==> config.mk <==
export PLATFORM = ihp-sg13g2
export DESIGN_NAME = manchester_encoder_tx
export DESIGN_NICKNAME = d
export VERILOG_FILES = /design/src/rtl/manchester_pkg.sv /design/src/rtl/manchester_tick_gen.sv /design/src/rtl/manchester_encoder_tx.sv
export SDC_FILE = /design/constraint.sdc
export NUM_CORES = 1
export LEC_CHECK = 0
export ABC_AREA = 0
export BUFFER_PORTS_ARGS = -buffer_cell sg13g2_buf_1
export CORE_MARGIN = 17
export CORE_UTILIZATION = 51
export DETAILED_ROUTE_END_ITERATION = 12
export PLACE_DENSITY = 0.81
export RECOVER_POWER = 100
export SLEW_MARGIN = 10
export SYNTH_ARGS = -nofsm -noshare
export SYNTH_HDL_FRONTEND = slang
export SYNTH_HIERARCHICAL = 1
export SYNTH_SLANG_ARGS = --single-unit
export TNS_END_PERCENT = 50
==> constraint.sdc <==
create_clock -name aclk -period 2.7 [get_ports aclk]
set_input_delay 0.27 -clock aclk [delete_from_list [all_inputs] [get_ports aclk]]
set_output_delay 0.27 -clock aclk [all_outputs]
set_load 0.02 [all_outputs]
==> src/rtl/manchester_pkg.sv <==
// Shared definitions for the Manchester TX/RX pair: FSM encoding, framing
// bytes and the half-bit mapping (data 1 -> 0,1 ; data 0 -> 1,0).
package manchester_pkg;

    typedef enum logic [2:0] {
        IDLE,
        PRE,
        SFD,
        DATA,
        DRAIN,
        GAP
    } state_t;

    localparam logic [7:0] PREAMBLE_BYTE = 8'hAA;
    localparam logic [7:0] SFD_BYTE      = 8'hD5;

    // First half carries the inverted bit, second half the bit itself.
    function automatic logic manchester_half(input logic data_bit, input logic half);
        return half ? data_bit : ~data_bit;
    endfunction

endpackage

==> src/rtl/manchester_tick_gen.sv <==
// Half-bit timebase: counts HALF_BIT_CLKS aclk cycles and flags the last
// cycle of every half-bit with step. Held at zero while clear is high so the
// first half-bit after clear lasts a full HALF_BIT_CLKS cycles.
module manchester_tick_gen #(
    parameter int HALF_BIT_CLKS = 1
) (
    input  logic aclk,
    input  logic areset,
    input  logic clear,
    output logic step
);

    localparam int            TW       = (HALF_BIT_CLKS > 1) ? $clog2(HALF_BIT_CLKS) : 1;
    localparam logic [TW-1:0] TICK_MAX = TW'(HALF_BIT_CLKS - 1);

    logic [TW-1:0] tick_q;
    logic [TW-1:0] tick_d;

    assign step = (tick_q == TICK_MAX);

    // Next tick value: wrap on the last cycle of a half-bit, hold zero on clear.
    always_comb begin
        // NOTE: every always_comb output gets a default first, so no path can leave it unassigned and infer a latch.
        tick_d = tick_q;
        if (clear || step) begin
            tick_d = '0;
        end else begin
            tick_d = tick_q + 1'b1;
        end
    end

    // Tick register with asynchronous reset.
    always_ff @(posedge aclk or posedge areset) begin
        // NOTE: sequential state uses non-blocking assignments so every flop samples pre-edge values.
        if (areset) begin
            tick_q <= '0;
        end else begin
            tick_q <= tick_d;
        end
    end

endmodule

==> src/rtl/manchester_encoder_tx.sv <==
// Manchester transmitter: takes payload bytes from an AXI-stream slave, frames
// them as preamble (0xAA x PREAMBLE_BYTES), SFD (0xD5) and payload, and
// serialises each bit MSB-first as two half-bits on tx_line. A missing byte
// mid-frame ends the line activity, flags underrun and drains the rest of the
// packet; every frame is followed by an inter-frame gap of 2*IFG_BITS halves.
module manchester_encoder_tx
    import manchester_pkg::*;
#(
    parameter int PREAMBLE_BYTES = 2,
    parameter int HALF_BIT_CLKS  = 1,
    parameter int IFG_BITS       = 12
) (
    input  logic       aclk,
    input  logic       areset,
    input  logic [7:0] s_axis_tdata,
    input  logic       s_axis_tvalid,
    input  logic       s_axis_tlast,
    output logic       s_axis_tready,
    output logic       tx_line,
    output logic       tx_en,
    output logic       busy,
    output logic       underrun
);

    localparam int            GAP_HALVES = 2 * IFG_BITS;
    localparam int            GW         = (GAP_HALVES > 1) ? $clog2(GAP_HALVES) : 1;
    localparam logic [GW-1:0] GAP_LAST   = GW'(GAP_HALVES - 1);
    localparam logic [3:0]    PRE_LAST   = 4'(PREAMBLE_BYTES - 1);

    state_t       state_q,    state_d;
    logic [7:0]   sreg_q,     sreg_d;
    logic         half_q,     half_d;
    logic [2:0]   bit_cnt_q,  bit_cnt_d;
    logic [3:0]   byte_cnt_q, byte_cnt_d;
    logic [GW-1:0] gap_cnt_q, gap_cnt_d;
    logic         last_q,     last_d;
    logic         tx_line_q,  tx_line_d;
    logic         tx_en_q,    tx_en_d;

    logic step;
    logic byte_done;
    logic start_frame;
    logic tready_c;
    logic underrun_c;
    logic tick_clear;

    // The divider idles in IDLE and DRAIN, so both the first preamble
    // half-bit and the gap that follows a drain start on a fresh tick.
    assign tick_clear = (state_q == IDLE) || (state_q == DRAIN);

    manchester_tick_gen #(
        .HALF_BIT_CLKS (HALF_BIT_CLKS)
    ) u_tick_gen (
        .aclk   (aclk),
        .areset (areset),
        .clear  (tick_clear),
        .step   (step)
    );

    // Next-state, counters, shift register and line value for the next cycle.
    always_comb begin
        state_d     = state_q;
        sreg_d      = sreg_q;
        half_d      = half_q;
        bit_cnt_d   = bit_cnt_q;
        byte_cnt_d  = byte_cnt_q;
        gap_cnt_d   = gap_cnt_q;
        last_d      = last_q;
        tx_en_d     = 1'b0;
        tready_c    = 1'b0;
        underrun_c  = 1'b0;
        start_frame = 1'b0;
        // Load slot: last tick of the second half of bit 0 of the current byte.
        byte_done   = step && half_q && (bit_cnt_q == 3'd0);

        case (state_q)
            IDLE: begin
                // The waiting beat is left in place; it is consumed at the SFD load slot.
                start_frame = s_axis_tvalid;
            end

            PRE, SFD, DATA: begin
                tx_en_d = 1'b1;
                if (step && !half_q) begin
                    half_d = 1'b1;
                end else if (step && (bit_cnt_q != 3'd0)) begin
                    half_d    = 1'b0;
                    bit_cnt_d = bit_cnt_q - 3'd1;
                    sreg_d    = {sreg_q[6:0], 1'b0};
                end else if (byte_done) begin
                    half_d    = 1'b0;
                    bit_cnt_d = 3'd7;
                    case (state_q)
                        PRE: begin
                            if (byte_cnt_q == PRE_LAST) begin
                                byte_cnt_d = 4'd0;
                                sreg_d     = SFD_BYTE;
                                state_d    = SFD;
                            end else begin
                                byte_cnt_d = byte_cnt_q + 4'd1;
                                sreg_d     = PREAMBLE_BYTE;
                            end
                        end
                        SFD: begin
                            if (s_axis_tvalid) begin
                                tready_c = 1'b1;
                                sreg_d   = s_axis_tdata;
                                last_d   = s_axis_tlast;
                                state_d  = DATA;
                            end else begin
                                // No payload at all: nothing left to drain.
                                underrun_c = 1'b1;
                                tx_en_d    = 1'b0;
                                gap_cnt_d  = '0;
                                state_d    = GAP;
                            end
                        end
                        default: begin
                            if (last_q) begin
                                tx_en_d   = 1'b0;
                                gap_cnt_d = '0;
                                state_d   = GAP;
                            end else if (s_axis_tvalid) begin
                                tready_c = 1'b1;
                                sreg_d   = s_axis_tdata;
                                last_d   = s_axis_tlast;
                            end else begin
                                underrun_c = 1'b1;
                                tx_en_d    = 1'b0;
                                state_d    = DRAIN;
                            end
                        end
                    endcase
                end
            end

            DRAIN: begin
                // Swallow the rest of the broken packet up to its tlast.
                tready_c = s_axis_tvalid;
                if (s_axis_tvalid && s_axis_tlast) begin
                    gap_cnt_d = '0;
                    state_d   = GAP;
                end
            end

            GAP: begin
                if (step) begin
                    if (gap_cnt_q == GAP_LAST) begin
                        gap_cnt_d = '0;
                        // The gap's final cycle doubles as the IDLE decision
                        // point, so queued frames are separated by exactly the gap.
                        if (s_axis_tvalid) begin
                            start_frame = 1'b1;
                        end else begin
                            state_d = IDLE;
                        end
                    end else begin
                        gap_cnt_d = gap_cnt_q + 1'b1;
                    end
                end
            end

            default: begin
                state_d = IDLE;
            end
        endcase

        if (start_frame) begin
            state_d    = PRE;
            sreg_d     = PREAMBLE_BYTE;
            half_d     = 1'b0;
            bit_cnt_d  = 3'd7;
            byte_cnt_d = 4'd0;
            last_d     = 1'b0;
            tx_en_d    = 1'b1;
        end

        // The registered line shows the half-bit selected by the next counters.
        tx_line_d = tx_en_d ? manchester_half(sreg_d[7], half_d) : 1'b0;
    end

    // State, counters and registered line outputs.
    always_ff @(posedge aclk or posedge areset) begin
        if (areset) begin
            state_q    <= IDLE;
            sreg_q     <= '0;
            half_q     <= 1'b0;
            bit_cnt_q  <= '0;
            byte_cnt_q <= '0;
            gap_cnt_q  <= '0;
            last_q     <= 1'b0;
            tx_line_q  <= 1'b0;
            tx_en_q    <= 1'b0;
        end else begin
            state_q    <= state_d;
            sreg_q     <= sreg_d;
            half_q     <= half_d;
            bit_cnt_q  <= bit_cnt_d;
            byte_cnt_q <= byte_cnt_d;
            gap_cnt_q  <= gap_cnt_d;
            last_q     <= last_d;
            tx_line_q  <= tx_line_d;
            tx_en_q    <= tx_en_d;
        end
    end

    assign s_axis_tready = tready_c;
    assign underrun      = underrun_c;
    assign tx_line       = tx_line_q;
    assign tx_en         = tx_en_q;
    assign busy          = (state_q != IDLE);

endmodule

==> results of run 1 <==
==> cell usage after synthesis <==
cell	n	area (um^2)
buf_4	4	58.1
and2_2	1	10.9
or2_1	4	36.3
nor2_1	18	131
nand3b_1	5	63.5
mux2_1	7	127
a21oi_1	15	136
o21ai_1	20	181
nand2b_1	10	90.7
and4_1	3	43.5
nand3_1	7	63.5
xnor2_1	1	14.5
and3_1	1	12.7
nor2b_1	10	90.7
nand2_2	1	10.9
a21o_1	7	88.9
nor3_2	1	16.3
buf_1	2	14.5
xor2_1	5	72.6
or3_1	4	50.8
nand2_1	21	152
tiehi	1	7.26
nor4_1	7	76.2
dfrbpq_1	27	1320
nand4_1	8	87.1
inv_1	11	59.9
a21oi_2	1	14.5
nor2_2	1	10.9
and2_1	7	63.5
nor3_1	7	63.5
buf_2	3	27.2
a22oi_1	4	43.4
buf_8	2	47.2
a221oi_1	7	102
==> state kept, by name (all words and copies together) (netlist names) <==
| name | cells |
|---|---|
| sreg_q | 8 |
| gap_cnt_q | 5 |
| byte_cnt_q | 4 |
| bit_cnt_q | 3 |
| state_q | 3 |
| half_q | 1 |
| last_q | 1 |
| tx_en | 1 |
| tx_line | 1 |
==> per-layer routing <==
metal | wire [um] | up-vias | GRT usage (%)
Metal1 | - | 892 | -
Metal2 | 3120 | 815 | 17.9
Metal3 | 2830 | 82 | 10.2
Metal4 | 418 | 4 | 0
Metal5 | 48 | - | 0
==> where the power goes <==
part	internal [mW]	switching [mW]	total, mW
clock	0.0697	0.0836	0.153
combinational	0.211	0.280	0.491
sequential	0.734	0.0907	0.825
total	1.01	0.455	1.47
==> stage by stage <==
step,instances,hold WS [ns],setup WS [ns]
after floorplan,233,0.286,1.59
after global placement,249,0.300,1.19
after detailed placement,249,0.307,1.16
after CTS,255,0.309,0.929
after global routing,255,0.316,0.786
final,255,0.318,0.885
==> logic make-up (layout without fill, tap and decap cells) <==
| kind of cell | Yosys count | count (layout) | synth area share (%) |
|---|---|---|---|
| other | 1 | 1 | 0.214 |
| DFF | 27 | 27 | 39.0 |
| buffers and inverters | 22 | 44 | 6.10 |
| AOI/OAI and AO/OA | 54 | 54 | 16.7 |
| muxes | 7 | 7 | 3.75 |
| xor gates and xnor gates | 6 | 6 | 2.57 |
| and+or+nand+nor | 116 | 116 | 31.7 |
==> path summary, 6_finish.rpt <==
check / from / endpoint / slack (ns) / cells past startpoint
max: state_q[2]$_DFFE_PP0P_ / underrun / 0.89 / 7
max in group asynchronous: areset / byte_cnt_q[0]$_DFFE_PP0P_ / 1.79 / 4
min: s_axis_tlast / last_q$_DFFE_PP0P_ / 0.32 / 3
min in group asynchronous: areset / gap_cnt_q[4]$_DFFE_PP0P_ / 0.37 / 2
max reg2reg: state_q[2]$_DFFE_PP0P_ / gap_cnt_q[1]$_DFFE_PP0P_ / 1.11 / 7
min reg2reg: gap_cnt_q[4]$_DFFE_PP0P_ / gap_cnt_q[4]$_DFFE_PP0P_ / 0.32 / 2
==> layout make-up <==
type | count | area, um^2 | area share, %
Tie cell | 1 | 7.26 | 0.207
Timing Repair Buffer | 27 | 196 | 5.59
Multi-Input combinational cell | 183 | 1840 | 52.6
Clock buffer | 5 | 72.6 | 2.07
Clock inverter | 1 | 5.44 | 0.155
Inverter | 11 | 59.9 | 1.71
Sequential cell | 27 | 1320 | 37.7
==> critical path: stages, from the launching register on <==
cell and delay, ns:
dfrbpq_1 0.23, buf_1 0.17, buf_1 0.16, nand2b_1 0.21, nand2_1 0.18, and2_1 0.15, and3_1 0.14, buf_1 0.12
==> flow_metrics.tcl, run 1 <==
set metrics [dict create \
    required_ns 2.43 \
    tightest_slew_ns 0.426 \
    place.gp.congestion 0.502 \
    crit_fanout 8 \
    detail-route-antenna-nets 0 \
    drv_fanout 0 \
    n_fill_cell 384 \
    power_mw 1.47 \
    hpwl_mm 4.95 \
    die_height_um 116 \
    cap_viol_max_count 0 \
    path_clk_slew_ns 0.05 \
    status "finished clean" \
    finalCritPeriodShare_pct 67.2 \
    ir_worst_vdd_uv 3720 \
    tns_ns 0 \
    cts_inserted_buffers 5 \
    drv_slew 0 \
    synth.distinct_cells 34 \
    clkSinkCount 27 \
    nets 268 \
    syn_inst 233 \
    rsz0062_at_grt "false" \
    avgSynthCellArea_um2 14.6 \
    overflow 0 \
    clockRootBuffer "buf_4" \
    dr.pass1.iters 4 \
    via_per_inst 7.03 \
    drt_wl_total_mm 6.41 \
    grt_max_degree 11 \
    core_area_um2 6440 \
    min_path_type "primary input to flip-flop" \
    cp-end-kind "primary output" \
    grt_pass1_wl_mm 10.6 \
    cts_buffer_depth 2 \
    synthesis.nets 245 \
    synth-seq-cells 27 \
    yosysSeqAreaShare_pct 39.0 \
    synth_warnings 4 \
    ctsResizeCount 0 \
    h-tree-depth 2 \
    final_cell_mix "dfrbpq_1 (27), buf_1 (27), nand2_1 (21), o21ai_1 (20), nor2_1 (19)" \
    utilization_pct 54.5 \
    drive_gt1_share_pct 2.75 \
    crit_type "flip-flop to primary output" \
    syn_area_um2 3390 \
    grtUsageTotal_pct 6.77 \
    setup_viol 0 \
    power_density_nw_per_um2 419 \
    diodes 0 \
    final.min_clock_period_ns 1.81 \
    tapCellCount 0 \
    crit_arrival_ns 1.54 \
    io_pins 17 \
    relSlewSlack_pct 83.0 \
    num_vias 1793 \
    skew_ns 0.00555 \
    drt_iter0_drc 143 \
    chipWidth_um 116 \
    rows 21 \
    post-cts-setup-buffers 0 \
    syn_to_final_growth_pct 3.42 \
    drc 0 \
    placed_cell_area_um2 3440 \
    cts_tree "built" \
    grt_pass1_vias 1767 \
    clk_latency_ns 0.20 \
    post_drt_wl_per_cell_um 25.2 \
    dieArea_um2 13300 \
    initial_utilization_pct 52.7 \
    hold_viol 0 \
    port_buffers 16 \
    hold_buffers 0 \
    power_leakage_nw 194 \
    fin_area_um2 3510 \
    antenna_found_initial 0 \
    cp-start-kind "flip-flop" \
    max_freq_mhz 551 \
]
Note: power is estimated with default switching activity, not from simulation.
==> inputs of run 2 (changes only) <==
--- a/config.mk
+++ b/config.mk
@@ -10,7 +10,7 @@
 export CORE_MARGIN = 17
 export CORE_UTILIZATION = 51
 export DETAILED_ROUTE_END_ITERATION = 12
-export PLACE_DENSITY = 0.81
+export PLACE_DENSITY = 0.84
 export RECOVER_POWER = 100
 export SLEW_MARGIN = 10
 export SYNTH_ARGS = -nofsm -noshare
==> constraint.sdc (replaced) <==
create_clock -name aclk -period 1.6 [get_ports aclk]
set_input_delay 0.16 -clock aclk [delete_from_list [all_inputs] [get_ports aclk]]
set_output_delay 0.16 -clock aclk [all_outputs]
set_load 0.02 [all_outputs]
==> flow_metrics.tcl, run 2 (synthesis results as in run 1) <==
set metrics [dict create \
    finalCritPeriodShare_pct 91.3 \
    ir_worst_vdd_uv 5920 \
    place.gp.congestion 0.480 \
    p_seq_share_pct 56.3 \
    core_area_um2 6440 \
    dp_slack_ns 0.237 \
    hpwl_mm 4.74 \
    power_leakage_nw 195 \
    syn_to_final_growth_pct 3.96 \
    rsz0062_at_grt "false" \
    tns_ns 0 \
    cp-end-kind "primary output" \
    max_freq_mhz 684 \
    power.share.clock_pct 10.5 \
    largest_reg_flops 8 \
    final_cell_mix "buf_1 (29), dfrbpq_1 (27), nand2_1 (21), o21ai_1 (20), nor2_1 (18)" \
    tapCellCount 0 \
    chipWidth_um 116 \
    clkSinkCount 27 \
    hold_buffers 0 \
    cp-start-kind "flip-flop" \
    ctsResizeCount 0 \
    critPathBufInv 2 \
    tightest_slew_ns 0.425 \
    crit_type "flip-flop to primary output" \
    num_vias 1765 \
    crit_path_top_delay_cell "dfrbpq_1" \
    crit_fanout 7 \
    io_pins 17 \
    p_sw_share_pct 30.7 \
    top_register "sreg_q" \
    clk_latency_ns 0.20 \
    path_common_cell "buf_1" \
    grtUsageTotal_pct 6.63 \
    cts_buffer_depth 2 \
    diodes 0 \
    min_path_type "primary input to flip-flop" \
    relSlewSlack_pct 83.1 \
    die_height_um 116 \
    drc 0 \
    antenna_found_initial 0 \
    detail-route-antenna-nets 0 \
    p_sw_uw 761 \
    drv_slew 0 \
    crit_arrival_ns 1.30 \
    final.min_clock_period_ns 1.46 \
    p_comb_share_pct 33.2 \
    final_common_cell "buf_1" \
    crit_family "simple AND/OR/NAND/NOR gates" \
    n_fill_cell 375 \
    status "finished clean" \
    dieArea_um2 13300 \
    path_clk_slew_ns 0.05 \
    dr.pass1.iters 4 \
    p_int_mw 1.72 \
    post-cts-setup-buffers 0 \
    initial_utilization_pct 52.7 \
    via_per_inst 6.87 \
    power_density_nw_per_um2 704 \
    drt_wl_total_mm 6.14 \
    clockRootBuffer "buf_4" \
    rows 21 \
    required_ns 1.44 \
    grt_pass1_vias 1737 \
    setup_viol 0 \
    r2r_setup_slack_ns 0.19 \
    top_regs "sreg_q (8), gap_cnt_q (5), byte_cnt_q (4)" \
    cap_viol_max_count 0 \
    crit_path_cell_trace "buf_1 > nor2_1 > o21ai_1 > and2_1 > and3_1 > buf_1" \
    h-tree-depth 2 \
    drive_gt1_share_pct 3.11 \
    critPathMaxStageDelay_ns 0.27 \
    grt_max_degree 11 \
    overflow 0 \
    cts_tree "built" \
    skew_ns 0.00583 \
    drv_fanout 0 \
    hold_viol 0 \
    worst_slack_ns 0.139 \
    port_buffers 16 \
    post_drt_wl_per_cell_um 23.9 \
    grt_pass1_wl_mm 10.3 \
    drt_iter0_drc 152 \
    nets 270 \
    cts_inserted_buffers 5 \
]
## run 2: cell types whose count changed in the layout (fill, tap and decap cells not counted)
| cell | before | now |
|---|---|---|
| buf_1 | 27 | 29 |
| nor2_1 | 19 | 18 |
| nor2_2 | 0 | 1 |
## run 2: final timing paths
path	start	cells after the start	end
hold / removal	s_axis_tlast	3	last_q$_DFFE_PP0P_
setup / recovery	state_q[2]$_DFFE_PP0P_	6	underrun
setup reg to reg	state_q[2]$_DFFE_PP0P_	6	state_q[2]$_DFFE_PP0P_
min in group asynchronous	areset	2	byte_cnt_q[2]$_DFFE_PP0P_
max in group asynchronous	areset	4	tx_en$_DFF_PP0_
hold reg to reg	gap_cnt_q[4]$_DFFE_PP0P_	2	gap_cnt_q[4]$_DFFE_PP0P_
## run 2: layout make-up
| type | instances | area [um^2] | share of cell area, % |
|---|---|---|---|
| multi-input combinational | 183 | 1850 | 52.4 |
| sequential | 27 | 1320 | 37.5 |
| timing repair buffer | 29 | 210 | 5.97 |
| clock buffer | 5 | 72.6 | 2.06 |
| inverter | 11 | 59.9 | 1.70 |
| tie | 1 | 7.26 | 0.206 |
| clock inverter | 1 | 5.44 | 0.154 |
## run 2: metal layers
metal	track usage [%]	wire length [um]	vias to the layer above
Metal1	-	-	900
Metal3	10.5	2690	79
Metal4	0.141	339	4
Metal5	0	48	-
Metal2	16.7	3050	782
## run 2: per-stage QoR
stage                     hold slack (ns)  power, mW  utilization (%)  cells  area (um^2)
after floorplan                     0.279       2.04                -    233         3390
after global placement              0.303       2.18             53.5    249         3450
after detailed placement            0.306       2.21             53.5    249         3450
after CTS                           0.161       2.47             54.7    255         3530
after global routing                0.171       2.63             54.7    257         3530
final                               0.165       2.48             54.7    257         3530
## run 2: worst register-to-register path: cells and delay by family, from the launching register on
family | cells | stage delay [ns]
AOI/OAI and AO/OA | 3 | 0.41
buffers and inverters | 1 | 0.19
DFF | 1 | 0.27
and+or+nand+nor | 2 | 0.43
## run 2: power groups by stage
stage          clock network [mW]  logic [mW]  registers [mW]
2_1_floorplan                   0       0.695            1.35
3_3_place_gp                    0       0.778            1.40
3_5_place_dp                    0       0.803            1.40
4_1_cts                     0.267       0.806            1.39
5_1_grt                     0.290       0.921            1.42
6_report                    0.260       0.825            1.40
